<file path="src/rtl/pattern_source.sv">
// Burst/gap AXI-Stream test-pattern source: fixed word, counter, Galois LFSR or
// walking-one, with a deferred link-reset that only lands on a word boundary.
module pattern_source #(
  parameter int unsigned           DATA_WIDTH = 32,
  parameter logic [DATA_WIDTH-1:0] LFSR_POLY  = 32'h80200003
) (
  input  logic                  clk,
  input  logic                  reset,
  input  logic                  enable,
  input  logic [1:0]            mode,
  input  logic [DATA_WIDTH-1:0] fixed_word,
  input  logic [DATA_WIDTH-1:0] seed,
  input  logic [15:0]           burst_len,
  input  logic [15:0]           gap_len,
  input  logic                  fc_linkReset,
  output logic [DATA_WIDTH-1:0] tdata_out,
  output logic                  tvalid_out,
  input  logic                  tready_out,
  output logic [31:0]           words_sent
);

  localparam logic [1:0] ST_IDLE  = 2'd0;
  localparam logic [1:0] ST_BURST = 2'd1;
  localparam logic [1:0] ST_GAP   = 2'd2;

  localparam logic [DATA_WIDTH-1:0] WORD_ZERO = {DATA_WIDTH{1'b0}};
  localparam logic [DATA_WIDTH-1:0] WORD_ONE  = {{(DATA_WIDTH-1){1'b0}}, 1'b1};

  function automatic logic [DATA_WIDTH-1:0] lfsr_init(input logic [DATA_WIDTH-1:0] s);
    lfsr_init = (s == WORD_ZERO) ? WORD_ONE : s;
  endfunction

  function automatic logic [DATA_WIDTH-1:0] lfsr_step(input logic [DATA_WIDTH-1:0] x);
    lfsr_step = (x >> 1) ^ (x[0] ? LFSR_POLY : WORD_ZERO);
  endfunction

  logic [1:0]            state_r;
  logic                  valid_r;
  logic [15:0]           burst_cnt_r;
  logic [15:0]           gap_cnt_r;
  logic [15:0]           burst_len_r;
  logic [15:0]           gap_len_r;
  logic [1:0]            mode_q_r;
  logic [DATA_WIDTH-1:0] cnt_r;
  logic [DATA_WIDTH-1:0] lfsr_r;
  logic [DATA_WIDTH-1:0] walk_r;
  logic                  pend_r;
  logic [31:0]           words_r;

  logic                  hs_s;
  logic                  pend_eff_s;
  logic                  apply_s;
  logic [1:0]            fsm_state_s;
  logic [15:0]           fsm_burst_s;
  logic [15:0]           fsm_gap_s;
  logic                  fsm_load_s;
  logic [1:0]            state_nx_s;
  logic                  load_s;

  assign hs_s       = tvalid_out & tready_out;
  // A pulse arriving on a boundary cycle applies at once so it can beat a burst end.
  assign pend_eff_s = pend_r | fc_linkReset;
  assign apply_s    = pend_eff_s & (~tvalid_out | hs_s);
  assign state_nx_s = apply_s ? (enable ? ST_BURST : ST_IDLE) : fsm_state_s;
  assign load_s     = apply_s ? enable : fsm_load_s;

  // Burst/gap sequencing before link-reset override.
  always_comb begin
    fsm_state_s = state_r;
    fsm_burst_s = burst_cnt_r;
    fsm_gap_s   = gap_cnt_r;
    fsm_load_s  = 1'b0;
    case (state_r)
      ST_IDLE: begin
        if (enable) begin
          fsm_state_s = ST_BURST;
          fsm_load_s  = 1'b1;
        end else begin
          fsm_state_s = ST_IDLE;
        end
      end
      ST_BURST: begin
        if (hs_s) begin
          if (!enable) begin
            fsm_state_s = ST_IDLE;
          end else if (burst_len_r == 16'd0) begin
            fsm_state_s = ST_BURST;
          end else if (burst_cnt_r == 16'd1) begin
            if (gap_len_r == 16'd0) begin
              fsm_state_s = ST_BURST;
              fsm_load_s  = 1'b1;
            end else begin
              fsm_state_s = ST_GAP;
              fsm_gap_s   = gap_len_r;
            end
          end else begin
            fsm_burst_s = burst_cnt_r - 16'd1;
          end
        end else begin
          fsm_state_s = ST_BURST;
        end
      end
      ST_GAP: begin
        if (!enable) begin
          fsm_state_s = ST_IDLE;
        end else if (gap_cnt_r == 16'd1) begin
          fsm_state_s = ST_BURST;
          fsm_load_s  = 1'b1;
        end else begin
          fsm_gap_s = gap_cnt_r - 16'd1;
        end
      end
      default: begin
        fsm_state_s = ST_IDLE;
      end
    endcase
  end

  // FSM, latched configuration and handshake counter.
  always_ff @(posedge clk) begin
    if (reset) begin
      state_r     <= ST_IDLE;
      valid_r     <= 1'b0;
      burst_cnt_r <= 16'd0;
      gap_cnt_r   <= 16'd0;
      burst_len_r <= 16'd0;
      gap_len_r   <= 16'd0;
      mode_q_r    <= 2'd0;
      pend_r      <= 1'b0;
      words_r     <= 32'd0;
    end else begin
      state_r   <= state_nx_s;
      valid_r   <= (state_nx_s == ST_BURST);
      gap_cnt_r <= fsm_gap_s;
      pend_r    <= apply_s ? 1'b0 : pend_eff_s;
      if (load_s) begin
        burst_cnt_r <= burst_len;
        burst_len_r <= burst_len;
        gap_len_r   <= gap_len;
        mode_q_r    <= mode;
      end else begin
        burst_cnt_r <= fsm_burst_s;
      end
      if (hs_s && (words_r != 32'hFFFF_FFFF)) begin
        words_r <= words_r + 32'd1;
      end else begin
        words_r <= words_r;
      end
    end
  end

  // Pattern generators: all advance on every handshake, link-reset reinitialises.
  always_ff @(posedge clk) begin
    if (reset) begin
      cnt_r  <= WORD_ZERO;
      lfsr_r <= lfsr_init(seed);
      walk_r <= WORD_ONE;
    end else if (apply_s) begin
      cnt_r  <= WORD_ZERO;
      lfsr_r <= lfsr_init(seed);
      walk_r <= WORD_ONE;
    end else if (hs_s) begin
      cnt_r  <= cnt_r + WORD_ONE;
      lfsr_r <= lfsr_step(lfsr_r);
      walk_r <= {walk_r[DATA_WIDTH-2:0], walk_r[DATA_WIDTH-1]};
    end else begin
      cnt_r  <= cnt_r;
      lfsr_r <= lfsr_r;
      walk_r <= walk_r;
    end
  end

  // Output word is a zero-latency select of the generator registers.
  always_comb begin
    tdata_out = cnt_r;
    case (mode_q_r)
      2'd0:    tdata_out = fixed_word;
      2'd1:    tdata_out = cnt_r;
      2'd2:    tdata_out = lfsr_r;
      2'd3:    tdata_out = walk_r;
      default: tdata_out = cnt_r;
    endcase
  end

  assign tvalid_out = valid_r;
  assign words_sent = words_r;

endmodule

</file>
<file path="config.mk">
export PLATFORM = ihp-sg13g2
export DESIGN_NAME = pattern_source
export DESIGN_NICKNAME = d
export VERILOG_FILES = /design/src/rtl/pattern_source.sv
export SDC_FILE = /design/constraint.sdc
export NUM_CORES = 1
export LEC_CHECK = 0
export CORE_MARGIN = 18
export CORE_UTILIZATION = 55
export CTS_CLUSTER_SIZE = 6
export DETAILED_ROUTE_END_ITERATION = 6
export DONT_BUFFER_PORTS = 1
export PLACE_DENSITY = 0.73
export SETUP_SLACK_MARGIN = 0.02
export SLEW_MARGIN = 20
export SYNTH_ARGS = -nofsm -noshare
export SYNTH_HDL_FRONTEND = slang
export SYNTH_SLANG_ARGS = --single-unit
</file>
<file path="constraint.sdc">
create_clock -name clk -period 4.7 [get_ports clk]
set_clock_uncertainty 0.1 [all_clocks]
set_input_delay 1.175 -clock clk [delete_from_list [all_inputs] [get_ports clk]]
set_output_delay 1.175 -clock clk [all_outputs]
set_load 0.01 [all_outputs]
</file>
<file path="ihp-sg13g2_excerpts/config.mk">
# Excerpt of ihp-sg13g2/config.mk
# The design's config.mk overrides what is set with ?=.
export DONT_USE_CELLS += \
sg13g2_lgcp_1 \
sg13g2_sighold \
sg13g2_slgcp_1 \
sg13g2_dfrbp_2
export CORE_MARGIN ?= 17.5
export PLACE_DENSITY ?= 0.65
export MIN_ROUTING_LAYER    ?= Metal2
export MAX_ROUTING_LAYER    ?= Metal5
</file>
<file path="ihp-sg13g2_excerpts/tech.lef">
# Excerpt of ihp-sg13g2/lef/sg13g2_tech.lef
LAYER Metal2
  TYPE ROUTING ;
  DIRECTION VERTICAL ;
  PITCH 0.48 ;
  WIDTH 0.20 ;
END Metal2
LAYER Metal3
  TYPE ROUTING ;
  DIRECTION HORIZONTAL ;
  PITCH 0.42 ;
  WIDTH 0.20 ;
END Metal3
LAYER Metal4
  TYPE ROUTING ;
  DIRECTION VERTICAL ;
  PITCH 0.48 ;
  WIDTH 0.20 ;
END Metal4
LAYER Metal5
  TYPE ROUTING ;
  DIRECTION HORIZONTAL ;
  PITCH 0.42 ;
  WIDTH 0.20 ;
END Metal5
# Excerpt of ihp-sg13g2/lef/sg13g2_stdcell.lef
SITE CoreSite
  CLASS CORE ;
  SIZE 0.48 BY 3.78 ;
END CoreSite
</file>
<file path="ihp-sg13g2_excerpts/setRC.tcl">
# Excerpt of ihp-sg13g2/setRC.tcl
# Resistance in kohm and capacitance in pF, per um of wire. Final timing uses extracted values instead.
set_layer_rc -layer Metal2 -resistance 2.53519E-03 -capacitance 1.69121E-04
set_layer_rc -layer Metal3 -resistance 1.54329E-03 -capacitance 1.82832E-04
set_layer_rc -layer Metal4 -resistance 6.31424E-04 -capacitance 1.66454E-04
set_layer_rc -layer Metal5 -resistance 6.84051E-04 -capacitance 8.57431E-05
set_wire_rc -signal -resistance 2.07259E-03 -capacitance 1.73072E-04
set_wire_rc -clock -resistance 2.48603E-03 -capacitance 1.44812E-04
</file>
<file path="ihp-sg13g2_excerpts/cells.lib">
/* Excerpt of the cell library that the flow read, with its values unchanged. Cells: for some kinds
   of gate, the type with the most instances after synthesis (run 1). It also covers part of the
   worst setup path after synthesis (run 1). Delay tables are given for some arcs of that path, cut
   to the rows and columns near its slews and loads. Further tables are examples, with their first
   few index points only. Other cells, attributes and tables are omitted. */
/* ihp-sg13g2/lib/sg13g2_stdcell_typ_1p20V_25C.lib */
library (sg13g2_stdcell_typ_1p20V_25C) {
  delay_model : table_lookup;
  capacitive_load_unit (1,pf);
  leakage_power_unit : "1pW";
  time_unit : "1ns";
  voltage_unit : "1V";
  nom_temperature : 25;
  nom_voltage : 1.2;
  operating_conditions (sg13g2_stdcell_typ_1p20V_25C) {
    process : 1;
    temperature : 25;
    voltage : 1.2;
  }
  lu_table_template (TIMING_DELAY_7x7ds1) {
    variable_1 : input_net_transition;
    variable_2 : total_output_net_capacitance;
  }
  power_lut_template (passive_POWER_7x1ds1) {
    variable_1 : input_transition_time;
  }
  cell (sg13g2_a21oi_1) {
    area : 9.072;
    cell_leakage_power : 114.477;
    pin (Y) {
      direction : "output";
      function : "!((A1*A2)+B1)";
    }
    pin (A1) {
      direction : "input";
      capacitance : 0.00301392;
    }
    pin (A2) {
      direction : "input";
      capacitance : 0.00304949;
    }
    pin (B1) {
      direction : "input";
      capacitance : 0.00287829;
    }
  }
  cell (sg13g2_dfrbpq_1) {
    area : 48.9888;
    cell_leakage_power : 510.516;
    pin (Q) {
      direction : "output";
      function : "IQ";
    }
    pin (CLK) {
      direction : "input";
      capacitance : 0.00276968;
      internal_power () {
        rise_power (passive_POWER_7x1ds1) {
          index_1 ("0.0186, 0.0966");
          values ( \
            "0.0110468, 0.0106605" \
          );
        }
      }
    }
    pin (D) {
      direction : "input";
      capacitance : 0.00141962;
    }
    pin (RESET_B) {
      direction : "input";
      capacitance : 0.00508666;
    }
    ff (IQ,IQN) {
      clear : "RESET_B'";
      clocked_on : "CLK";
      next_state : "D";
    }
  }
  cell (sg13g2_mux4_1) {
    area : 38.1024;
    pin (X) {
      direction : "output";
      function : "(A0*(!S0*!S1))+(A1*(S0*!S1))+(A2*(!S0*S1))+(A3*(S0*S1))";
      timing () {
        related_pin : "A0";
        timing_sense : positive_unate;
        timing_type : combinational;
        cell_fall (TIMING_DELAY_7x7ds1) {
          index_1 ("0.0186, 0.0966, 0.174");
          index_2 ("0.001, 0.0234");
          values ( \
            "0.160107, 0.239196", \
            "0.191998, 0.271473", \
            "0.216852, 0.296916" \
          );
        }
      }
    }
    pin (A0) {
      direction : "input";
      capacitance : 0.0027824;
    }
    pin (A1) {
      direction : "input";
      capacitance : 0.00275974;
    }
    pin (A2) {
      direction : "input";
      capacitance : 0.00278105;
    }
    pin (A3) {
      direction : "input";
      capacitance : 0.00284281;
    }
    pin (S0) {
      direction : "input";
      capacitance : 0.00824878;
    }
    pin (S1) {
      direction : "input";
      capacitance : 0.00501805;
    }
  }
  cell (sg13g2_nand2_1) {
    area : 7.2576;
    cell_leakage_power : 81.2456;
    pin (Y) {
      direction : "output";
      function : "!(A*B)";
    }
    pin (A) {
      direction : "input";
      capacitance : 0.00288593;
    }
    pin (B) {
      direction : "input";
      capacitance : 0.00297812;
    }
  }
}
</file>
Word-level counts from Yosys, hierarchy flattened
Index checks and enable logic that the tools add are counted.

$add $sub $neg: 4. Eq/ne operators: 18. Multiplexer cells: 40. Bitwise gates (word level): 6. Reductions and logical operators: 14.

Operator list (number): two-way mux 16 bit (13); two-way mux 32 bit (5); one-hot mux 32 bit (4 select lines) (1); adder 32 x 1 -> 32 bit, second input constant (2); equality test 16 x 1 -> 1 bit, second input constant (2); zero test 16 bit (2); zero test 32 bit (1); != test 32 bit, second input constant (1); one-hot mux 16 bit (2 select lines) (1); subtractor 16 x 1 -> 16 bit, second input constant (2); XOR 31 x 32 -> 32 bit (1); != test 2 bit, second input constant (9); two-way mux 2 bit (8); two-way mux 1 bit (10); AND reduction 8 bit (1); nonzero test 2 bit (4); equality test 2 x 1 -> 1 bit, second input constant (3); equality test 2 bit, second input constant (3); one-hot mux 2 bit (3 select lines) (1); AND reduction 5 bit (1); zero test 2 bit (2); one-hot mux 1 bit (3 select lines) (1); nonzero test 3 bit (1); bitwise AND 1 bit (2); 4 further kinds (5).

Flip-flop bits (word level): 198. Input bits: 103. Output and inout port bits: 65. Word-level logic and storage cells: 94.

Logic depth before layout (Yosys ltp)
Gate-level depths: netlist (run 1).

Depth in word-level cells: 10. Depth in mapped cells: 11. Depth with buffers taken out: 6.

Worst setup path before layout (run 1)
OpenSTA, ideal clock, no wires.

Path type: input to output. From: input port fixed_word[0]. To: output port tdata_out[0]. Arrival time: 1.359 ns. Data required time: 3.425 ns. Path slack: 2.066 ns. Stages: 1. Buffers on the path: 0. Cells stage by stage: mux4_1.

Cells in the longest elaborated chain, start to end: 1.

Ends and longest elaborated chain: start, declared (RTL line 11) `input logic [DATA_WIDTH-1:0] fixed_word,`; one-hot mux 32 bit (4 select lines) (RTL line 176) `case (mode_q_r)`; end, declared (RTL line 16) `output logic [DATA_WIDTH-1:0] tdata_out,`.

No other way between the ends.

Final worst setup path (run 1)
From: register mode_q_r[1]. To: output port tdata_out[8].

Cells in the longest elaborated chain, start to end: 2. Elaborated cells on any way between the ends: 5. Those cells by class: eq/ne: 3; mux: 1; reduce/logical: 1.

Ends and longest elaborated chain: start, declared (RTL line 43) `logic [1:0] mode_q_r;`; start signal, assigned (RTL line 140) `mode_q_r <= mode;`; equality test 2 bit (tied with other cells) (RTL line 176); one-hot mux 32 bit (4 select lines) (*) (RTL line 176).

Every way passes the cells marked *; elsewhere a longest branch is shown, timed or not.

Use of the excerpt's cells after synthesis (run 1)
Instances and area: dfrbpq_1 (number 197, area 9650.8 um^2); nand2_1 (number 169, area 1226.5 um^2); a21oi_1 (number 133, area 1206.6 um^2); mux4_1 (number 32, area 1219.3 um^2); other types (32) (number 639, area 6419.0 um^2); all cells (number 1170, area 19722.2 um^2).

Cell delays on the worst setup path before layout (run 1)
OpenSTA, ideal clock, no wires.

Path type: input to output. Input arrival: 1.1750 ns.

Arcs: mux4_1 (pins A0->X, edge in and out fall->fall, input slew 0.0000 ns, output load 0.0100 pF, arc delay 0.1842 ns, output arrival 1.3592 ns).

Arrival time: 1.3592 ns. Data required time: 3.4250 ns. Path slack: 2.0658 ns.

==> results of run 1 <==
## metrics by stage
stage | instances | setup slack [ns] | instance area [um2] | power [W]
floorplan | 1366 | 2.07 | 21100 | 0.00259
global placement | 1345 | 1.98 | 20800 | 0.00263
detailed placement | 1345 | 1.89 | 20800 | 0.00263
CTS | 1399 | 1.55 | 22300 | 0.00416
global route | 1399 | 1.47 | 22300 | 0.00427
finish | 1399 | 1.58 | 22300 | 0.00414
## logic make-up after synthesis
kind of cell / after synthesis / share of synthesized area [%]
AND/OR/NAND/NOR: 516 / 22.9
XOR/XNOR: 69 / 5.08
other: 1 / 0.0368
flip-flops: 197 / 48.9
buffers and inverters: 126 / 5.37
multiplexers: 45 / 7.38
AO/OA/AOI/OAI: 216 / 10.3
## where the power goes
part           switching [W]  internal [W]
logic               0.000142      0.000103
clock network       0.000508       0.00101
registers          0.0000367       0.00233
## flip-flops by register name (all words and copies together), names as in the netlist
register,flops
mode_q_r,2
cnt_r,32
words_sent,32
walk_r,32
pend_r,1
lfsr_r,32
burst_len_r,16
burst_cnt_r,16
gap_cnt_r,16
gap_len_r,16
state_r,2
## area by class of cell
cell class                 count  share of cell area (%)
clock buffer                  49                    6.74
clock inverter                 5                   0.122
inverter                      33                   0.805
timing repair buffer          72                    2.34
tie                          197                    6.41
sequential                   197                    43.2
multi-input combinational    846                    40.3
## worst max path at each step
stage,from,endpoint
finish,mode_q_r[1],tdata_out[8]
global route,mode_q_r[1],tdata_out[8]
CTS,mode_q_r[1],tdata_out[8]
detailed placement,tready_out,cnt_r[31]
global placement,tready_out,cnt_r[31]
floorplan,fixed_word[0],tdata_out[0]
## cell usage in the layout (no fill, tap or decap), types with 33 or more instances in the layout
cell,Yosys,final
a21oi_1,133,133
inv_1,33,38
tiehi,1,197
nand2_1,169,169
o21ai_1,59,59
xnor2_1,34,34
nand2b_1,39,39
and2_1,46,46
dfrbpq_1,197,197
nor2_1,95,95
buf_8,6,33
buf_1,71,72
xor2_1,35,35
## routing by layer
metal   share of wire, %  GRT usage [%]  vias up
Metal3                44           14.9      168
Metal4               2.5         0.0947        0
Metal5                 0              0        -
Metal2                53           24.3     3751
Metal1                 -              -     4467
## critical path, stage by stage (launching register included)
cell and delay, ns:
dfrbpq_1 0.37, buf_1 0.37, buf_1 0.38, mux4_1 0.35
==> out/qor.yml, run 1 <==
cells_and_area:
  layout-drive-gt1-share_pct: 4.22
  multiInputGateArea_um2: 9000
  fillCellCount: 1713
  num_antenna_cells: 0
  fin_util_pct: 63.7
  seq_area_um2: 9650
  area_growth_pct: 13.2
  nNetsFinal: 1499
logic_synthesis:
  yosysSeqAreaShare_pct: 48.9
  post-synth-top-count-cell: "dfrbpq_1"
  synth_top_flop_cell: "dfrbpq_1"
  syn_area_per_cell_um2: 16.9
  yosysUniqueCellTypes: 36
  syn_inst: 1170
  synth_area_leader_cell: "dfrbpq_1"
  synth_area_leaders: "dfrbpq_1 (49%), nand2_1 (6.2%), mux4_1 (6.2%), a21oi_1 (6.1%), nor2_1 (3.5%)"
  synth_area_um2: 19700
  yosys.area.top_type_share_pct: 48.9
  ys_ff_latch: 197
  yosysWarnings: 1
  yosys-top-cells-count: "dfrbpq_1 (197), nand2_1 (169), a21oi_1 (133)"
worst_setup_path:
  endpoint_kind: "output port"
  start_kind: "register"
  r2r_setup_slack_ns: 2.37
  worst-r2r-cell-count: 10
  reg2reg_to: "burst_len_r[10]"
  r2r-start: "burst_len_r[15]"
  crit_required_ns: 3.42
  worstPathArrival_ns: 1.84
  critPathMaxFanout: 8
  path_class: "register to output port"
timing:
  rsz0062_at_grt: "no"
  drv_fanout: 1
  setup_tns_ns: 0
  hold_viol: 0
  max_freq_mhz: 321
  slew_headroom_pct: 83.9
  timing.final.setup_violations: 0
  min_period_over_period_pct: 66.3
  slew_violations: 0
  min_period_ns: 3.12
  finalHoldWorstSlack_ns: 0.193
  worst_slew_pin_slew_ns: 0.405
worst_hold_path:
  hp-start: "burst_len_r[0]"
  hold_path_end: "burst_len_r[0]"
  holdPathStages: 2
  hp-class: "register to register"
floorplan:
  pin_count: 168
  fp.dieH_um: 225
  fp.coreArea_um2: 35000
  die_w_um: 225
  taps: 0
  num_rows: 49
  die_area_um2: 50800
  start_util_pct: 56.3
power:
  vdd_ir_drop_max_mv: 3.85
  leakage_nw: 912
  pwr_density_cell_nw_per_um2: 185
drt:
  drtIter0Drc: 468
  totalWireLength_um: 36700
  vias_per_cell: 5.99
  drc: 0
  firstDrtPassIters: 5
  wl_metal2_um: 19600
  ant_nets: 0
  dr_wl_metal3_um: 16200
  wl_metal4_um: 930
  wl_per_cell_um: 26.2
  vias: 8386
clocking:
  cts_root_buffer: "buf_8"
  clock_latency_ns: 0.38
  cts.clk_slew.worst_paths_ns: 0.03
  cts_resized: 0
  clock_path_buffers: 3
  h-tree-depth: 5
  cts_buffers: 49
  cts_tree: "built"
  holdBufCountCts: 0
  clock-sinks: 197
  cts_setup_buffers: 0
global_route:
  grt_pass1_vias: 8529
  track_usage_pct: 9.56
  grt_max_degree: 100
  overflow: 0
  grt_first_pass_wirelength_um: 57500
  antenna_found_initial: 0
job:
  cap_violations: 0
status:
  violations: "max-fanout violations"
  status: "finished with violations"
placement:
  portBuffers: 0
  dp_hpwl_um: 28700
  routabilityCongestion: 0.521
Note: power is estimated with default switching activity, not from simulation.
==> run 2, diff against run 1 <==
--- a/config.mk
+++ b/config.mk
@@ -10,7 +10,7 @@
 export CTS_CLUSTER_SIZE = 6
 export DETAILED_ROUTE_END_ITERATION = 6
 export DONT_BUFFER_PORTS = 1
-export PLACE_DENSITY = 0.73
+export PLACE_DENSITY = 0.76
 export SETUP_SLACK_MARGIN = 0.02
 export SLEW_MARGIN = 20
 export SYNTH_ARGS = -nofsm -noshare
==> constraint.sdc (replaced) <==
create_clock -name clk -period 2.6 [get_ports clk]
set_clock_uncertainty 0.1 [all_clocks]
set_input_delay 0.65 -clock clk [delete_from_list [all_inputs] [get_ports clk]]
set_output_delay 0.65 -clock clk [all_outputs]
set_load 0.01 [all_outputs]
==> out/qor.yml, run 2 (same netlist as run 1, synthesis figures left out) <==
worst_setup_path:
  crit_start: "mode_q_r[1]"  # unchanged
  endpoint_kind: "output port"  # unchanged
  path_depth: 2  # was 3
  crit_end: "tdata_out[5]"  # was tdata_out[8]
  critical_path.top_delay_family: "multiplexers"  # was buffers and inverters
  path_buf_inv: 1  # was 2
  reg2reg_to: "burst_len_r[12]"  # was burst_len_r[10]
  critPathMaxStageDelay_ns: 0.38  # about the same
  start_kind: "register"  # unchanged
  crit_slowest_cell: "mux4_1"  # was buf_1
  worst-r2r-cell-count: 8  # was 10
  path_class: "register to output port"  # unchanged
  worstPathArrival_ns: 1.46  # was 1.84 ns
  r2r-start: "burst_len_r[10]"  # was burst_len_r[15]
  r2r_setup_slack_ns: 0.53  # was 2.37 ns
  worstPathCellList: "buf_1 > mux4_1"  # was buf_1 > buf_1 > mux4_1
  crit_required_ns: 1.85  # was 3.42 ns
  critPathMaxFanout: 8  # unchanged
clocking:
  cts_resized: 0  # unchanged
  cts.clk_slew.worst_paths_ns: 0.03  # about the same
  clock_latency_ns: 0.38  # about the same
  cts_root_buffer: "buf_8"  # unchanged
  cts_tree: "built"  # unchanged
  cts_buffers: 49  # unchanged
  holdBufCountCts: 0  # unchanged
  clock-sinks: 197  # unchanged
  cts_setup_buffers: 0  # unchanged
  h-tree-depth: 5  # unchanged
  clock_path_buffers: 3  # unchanged
floorplan:
  die_area_um2: 50800  # unchanged
  fp.coreArea_um2: 35000  # unchanged
  taps: 0  # unchanged
  start_util_pct: 56.3  # unchanged
  die_w_um: 225  # unchanged
  num_rows: 49  # unchanged
  pin_count: 168  # unchanged
  fp.dieH_um: 225  # unchanged
timing:
  drv_fanout: 1  # unchanged
  min_period_over_period_pct: 84.8
  rsz0062_at_grt: "no"  # unchanged
  min_period_ns: 2.21
  setup_tns_ns: 0  # unchanged
  finalHoldWorstSlack_ns: 0.191  # was 0.193 ns
  slew_violations: 0  # unchanged
  slew_headroom_pct: 79.4  # was 83.9%
  worst_slew_pin_slew_ns: 0.516  # was 0.405 ns
  hold_viol: 0  # unchanged
  max_freq_mhz: 453
  timing.final.setup_violations: 0  # unchanged
cells_and_area:
  layout-drive-gt1-share_pct: 4.75  # was 4.22%
  area_growth_pct: 13.9  # was 13.2%
  final_cells: 1412  # was 1399
  num_antenna_cells: 0  # unchanged
  fillCellCount: 1747  # was 1713
  mostFrequentLayoutCells: "dfrbpq_1 (197), tiehi (197), nand2_1 (169)"  # unchanged
  nNetsFinal: 1512  # was 1499
drt:
  ant_nets: 0  # unchanged
  drc: 0  # unchanged
  dr_wl_metal3_um: 16400  # was 16200 um
  vias: 8422  # was 8386
  drtIter0Drc: 353  # was 468
  totalWireLength_um: 36400  # was 36700 um
  wl_metal4_um: 582  # was 930 um
  wl_per_cell_um: 25.8  # was 26.2 um
  vias_per_cell: 5.96  # was 5.99
  wl_metal2_um: 19400  # was 19600 um
  firstDrtPassIters: 4  # was 5
global_route:
  grt_first_pass_wirelength_um: 56700  # was 57500 um
  track_usage_pct: 9.41  # was 9.56%
  grt_max_degree: 100  # unchanged
  grt_pass1_vias: 8576  # was 8529
  overflow: 0  # unchanged
  antenna_found_initial: 0  # unchanged
placement:
  portBuffers: 0  # unchanged
  routabilityCongestion: 0.529  # was 0.521
  place_inst: 1358  # was 1345
  dp_hpwl_um: 28600  # was 28700 um
worst_hold_path:
  hp-class: "register to register"  # unchanged
status:
  status: "finished with violations"  # unchanged
  violations: "max-fanout violations"  # unchanged
job:
  cap_violations: 0  # unchanged
power:
  vdd_ir_drop_max_mv: 7.62  # was 3.85 mV
  pwr_density_cell_nw_per_um2: 334  # was 185 nW/um2
  leakage_nw: 900  # was 912 nW
## run 2: changes by cell type in the layout (fill, tap and decap cells not counted)
| cell | change |
|---|---|
| buf_1 | +5 |
| buf_2 | +5 |
| buf_8 | +3 |
## run 2: area by class of cell
cell class | count | area (um2) | share of cell area (%)
inverters | 33 | 180 | 0.799
clock inverters | 5 | 27.2 | 0.121
tie cells | 197 | 1430 | 6.36
clock buffers | 49 | 1500 | 6.69
repair buffers | 85 | 675 | 3.00
flip-flops and latches | 197 | 9650 | 42.9
multi-input cells | 846 | 9000 | 40.1
## run 2: stage by stage
stage / power (W) / cell area, um2 / worst slack, ns / utilization [%]
floorplan: 0.00468 / 21100 / 0.547 / -
global placement: 0.00476 / 20900 / 0.452 / 59.8
detailed placement: 0.00477 / 20900 / 0.339 / 59.8
CTS: 0.00753 / 22500 / 0.385 / 64.2
global route: 0.00772 / 22500 / 0.306 / 64.2
finish: 0.00749 / 22500 / 0.394 / 64.2
## run 2: worst register-to-register path: stages, from the launching register on
cell	delay, ns
dfrbpq_1	0.18
nor4_1	0.27
nand4_1	0.24
and2_1	0.17
a22oi_1	0.40
buf_1	0.23
buf_1	0.18
nand2_1	0.09
a21oi_1	0.08
## run 2: worst min path at each step
stage | cells after the start | startpoint | end
global route | 2 | seed[15] | lfsr_r[15]
finish | 2 | burst_len_r[4] | burst_len_r[4]
detailed placement | 2 | burst_len_r[5] | burst_len_r[5]
floorplan | 2 | burst_len_r[5] | burst_len_r[5]
global placement | 2 | burst_len_r[5] | burst_len_r[5]
CTS | 2 | burst_len_r[5] | burst_len_r[5]
## run 2: metal layers
layer	up-vias	track usage, %	part of all wire [%]
Metal1	4500	-	-
Metal2	3795	23.2	53
Metal3	125	15.2	45
Metal4	2	0.0430	1.6
Metal5	-	0	0.025
## run 2: power by group
part	switching (W)	internal, W	total (W)
Clock	0.000918	0.00183	0.00275
Combinational	0.000266	0.000196	0.000462
Sequential	0.0000614	0.00422	0.00428
Total	0.00125	0.00625	0.00749
==> run 3, diff against run 2 <==
==> constraint.sdc (replaced) <==
create_clock -name clk -period 2 [get_ports clk]
set_clock_uncertainty 0.1 [all_clocks]
set_input_delay 0.5 -clock clk [delete_from_list [all_inputs] [get_ports clk]]
set_output_delay 0.5 -clock clk [all_outputs]
set_load 0.01 [all_outputs]
==> out/qor.yml, run 3 (same netlist as run 1, synthesis figures left out) <==
cells_and_area:
  area_growth_pct: 14.5  # was 13.9%
  fillCellCount: 1744  # was 1747
  multiInputGateArea_um2: 9020  # was 9000 um2
  seq_area_um2: 9650  # unchanged
  nNetsFinal: 1526  # was 1512
  num_antenna_cells: 0  # unchanged
  mostFrequentLayoutCells: "dfrbpq_1 (197), tiehi (197), nand2_1 (169)"  # unchanged
  fin_area_um2: 22600  # was 22500 um2
  fin_util_pct: 64.5  # was 64.2%
  layout-drive-gt1-share_pct: 5.19  # was 4.75%
clocking:
  cts.clk_slew.worst_paths_ns: 0.03  # about the same
  clock_path_buffers: 3  # unchanged
  cts_tree: "built"  # unchanged
  cts_buffers: 49  # unchanged
  cts_root_buffer: "buf_8"  # unchanged
  clock-sinks: 197  # unchanged
  clock_latency_ns: 0.38  # about the same
  h-tree-depth: 5  # unchanged
worst_hold_path:
  hold_path_end: "gap_len_r[14]"  # was burst_len_r[4]
  hp-class: "input pin to register"  # was register to register
  hp-start: "reset"  # was burst_len_r[4]
  holdPathStages: 1  # was 2
global_route:
  grt_first_pass_wirelength_um: 58200  # was 56700 um
  track_usage_pct: 9.67  # was 9.41%
  overflow: 0  # unchanged
  grt_pass1_vias: 8737  # was 8576
  grt_max_degree: 100  # unchanged
  antenna_found_initial: 0  # unchanged
drt:
  wl_per_cell_um: 26.1  # was 25.8 um
  firstDrtPassIters: 4  # unchanged
  totalWireLength_um: 37200  # was 36400 um
  vias: 8443  # was 8422
  drtIter0Drc: 444  # was 353
  vias_per_cell: 5.92  # was 5.96
  drc: 0  # unchanged
  ant_nets: 0  # unchanged
power:
  swShare_pct: 16.8  # was 16.6%
  switchingPower_w: 0.00164  # was 0.00125 W
  pwr-share-clk_pct: 36.8  # was 36.7%
  internal_power_w: 0.00812  # was 0.00625 W
  leakage_nw: 891  # was 900 nW
  seqPwrFrac_pct: 57.0  # was 57.1%
  vdd_ir_drop_max_mv: 10.5  # was 7.62 mV
  power_w: 0.00977  # was 0.00749 W
  combPwrFrac_pct: 6.2  # about the same
  pwr_density_cell_nw_per_um2: 432  # was 334 nW/um2
timing:
  min_period_over_period_pct: 93.3
  timing.final.setup_violations: 0  # unchanged
  slew_violations: 0  # unchanged
  max_freq_mhz: 536
  min_period_ns: 1.87
  slew_headroom_pct: 86.6  # was 79.4%
  setup_tns_ns: 0  # unchanged
  worst_slew_pin_slew_ns: 0.337  # was 0.516 ns
  rsz0062_at_grt: "yes"  # was no
  drv_fanout: 1  # unchanged
  finalHoldWorstSlack_ns: 0.0827  # was 0.191 ns
  hold_viol: 0  # unchanged
worst_setup_path:
  r2r-start: "gap_cnt_r[4]"  # was burst_len_r[10]
  r2r_setup_slack_ns: 0.14  # was 0.53 ns
  worstPathArrival_ns: 1.27  # was 1.46 ns
  path_class: "register to output port"  # unchanged
  start_kind: "register"  # unchanged
  reg2reg_to: "gap_len_r[2]"  # was burst_len_r[12]
  worst-r2r-cell-count: 9  # was 8
  critPathMaxFanout: 8  # unchanged
  crit_required_ns: 1.40  # was 1.85 ns
  endpoint_kind: "output port"  # unchanged
job:
  cap_violations: 0  # unchanged
status:
  violations: "max-fanout violations"  # unchanged
  status: "finished with violations"  # unchanged
floorplan:
  start_util_pct: 56.3  # unchanged
  num_rows: 49  # unchanged
  fp.coreArea_um2: 35000  # unchanged
  die_area_um2: 50800  # unchanged
  pin_count: 168  # unchanged
  fp.dieH_um: 225  # unchanged
  die_w_um: 225  # unchanged
  taps: 0  # unchanged
placement:
  dpl-instance-area_um2: 21000  # was 20900 um2
  portBuffers: 0  # unchanged
  dp_hpwl_um: 28900  # was 28600 um
  routabilityCongestion: 0.529  # unchanged
-- run 3: changes by cell type in the layout (fill, tap and decap cells not counted), sizes merged --
cell | previous run | this run
buf | 134 | 148
-- run 3: cell type report --
| type | instances | area share (%) |
|---|---|---|
| multi-input cells | 846 | 39.9 |
| clock inverters | 5 | 0.120 |
| clock buffers | 49 | 6.66 |
| flip-flops and latches | 197 | 42.7 |
| inverters | 33 | 0.795 |
| repair buffers | 99 | 3.47 |
| tie cells | 197 | 6.33 |
-- run 3: power groups by stage --
| stage | logic, W | registers [W] | clock network, W |
|---|---|---|---|
| 2_1_floorplan | 0.000517 | 0.00557 | 0 |
| 3_3_place_gp | 0.000585 | 0.00561 | 0 |
| 3_5_place_dp | 0.000595 | 0.00561 | 0 |
| 4_1_cts | 0.000599 | 0.00556 | 0.00364 |
| 5_1_grt | 0.000673 | 0.00557 | 0.00380 |
| 6_report | 0.000608 | 0.00557 | 0.00359 |
-- run 3: stage by stage --
step / instances / setup WS [ns]
final: 1426 / 0.135
after global placement: 1372 / 0.166
after global routing: 1426 / 0.0196
after floorplan: 1366 / 0.0968
after CTS: 1426 / 0.0574
after detailed placement: 1372 / 0.107
-- run 3: how the worst max path moves through the flow --
stage               slack [ns]           start             end
floorplan                  0.1      tready_out       cnt_r[31]
global route              0.02  burst_len_r[0]  burst_len_r[9]
detailed placement        0.11      tready_out       cnt_r[24]
global placement          0.17      tready_out       cnt_r[24]
finish                    0.13     mode_q_r[0]   tdata_out[30]
CTS                       0.06     mode_q_r[1]    tdata_out[3]
-- run 3: metal layers --
layer	wire length [um]	track usage (%)	up-vias	share of wire [%]
Metal1	-	-	4529	-
Metal3	16600	15.3	134	45
Metal5	0	0	-	0
Metal4	744	0.164	0	2.0
Metal2	19900	24.1	3780	53
-- run 3: critical path: stages (launching register included) --
cell      delay, ns
dfrbpq_1       0.29
buf_2          0.22
buf_1          0.17
mux4_1         0.22
-- run 3: timing repair --
action / in CTS / in global routing
resized for setup: 0 / 3
endpoints found under the setup margin: 0 / 10
setup buffers: 0 / 0
hold buffers: 0 / 0
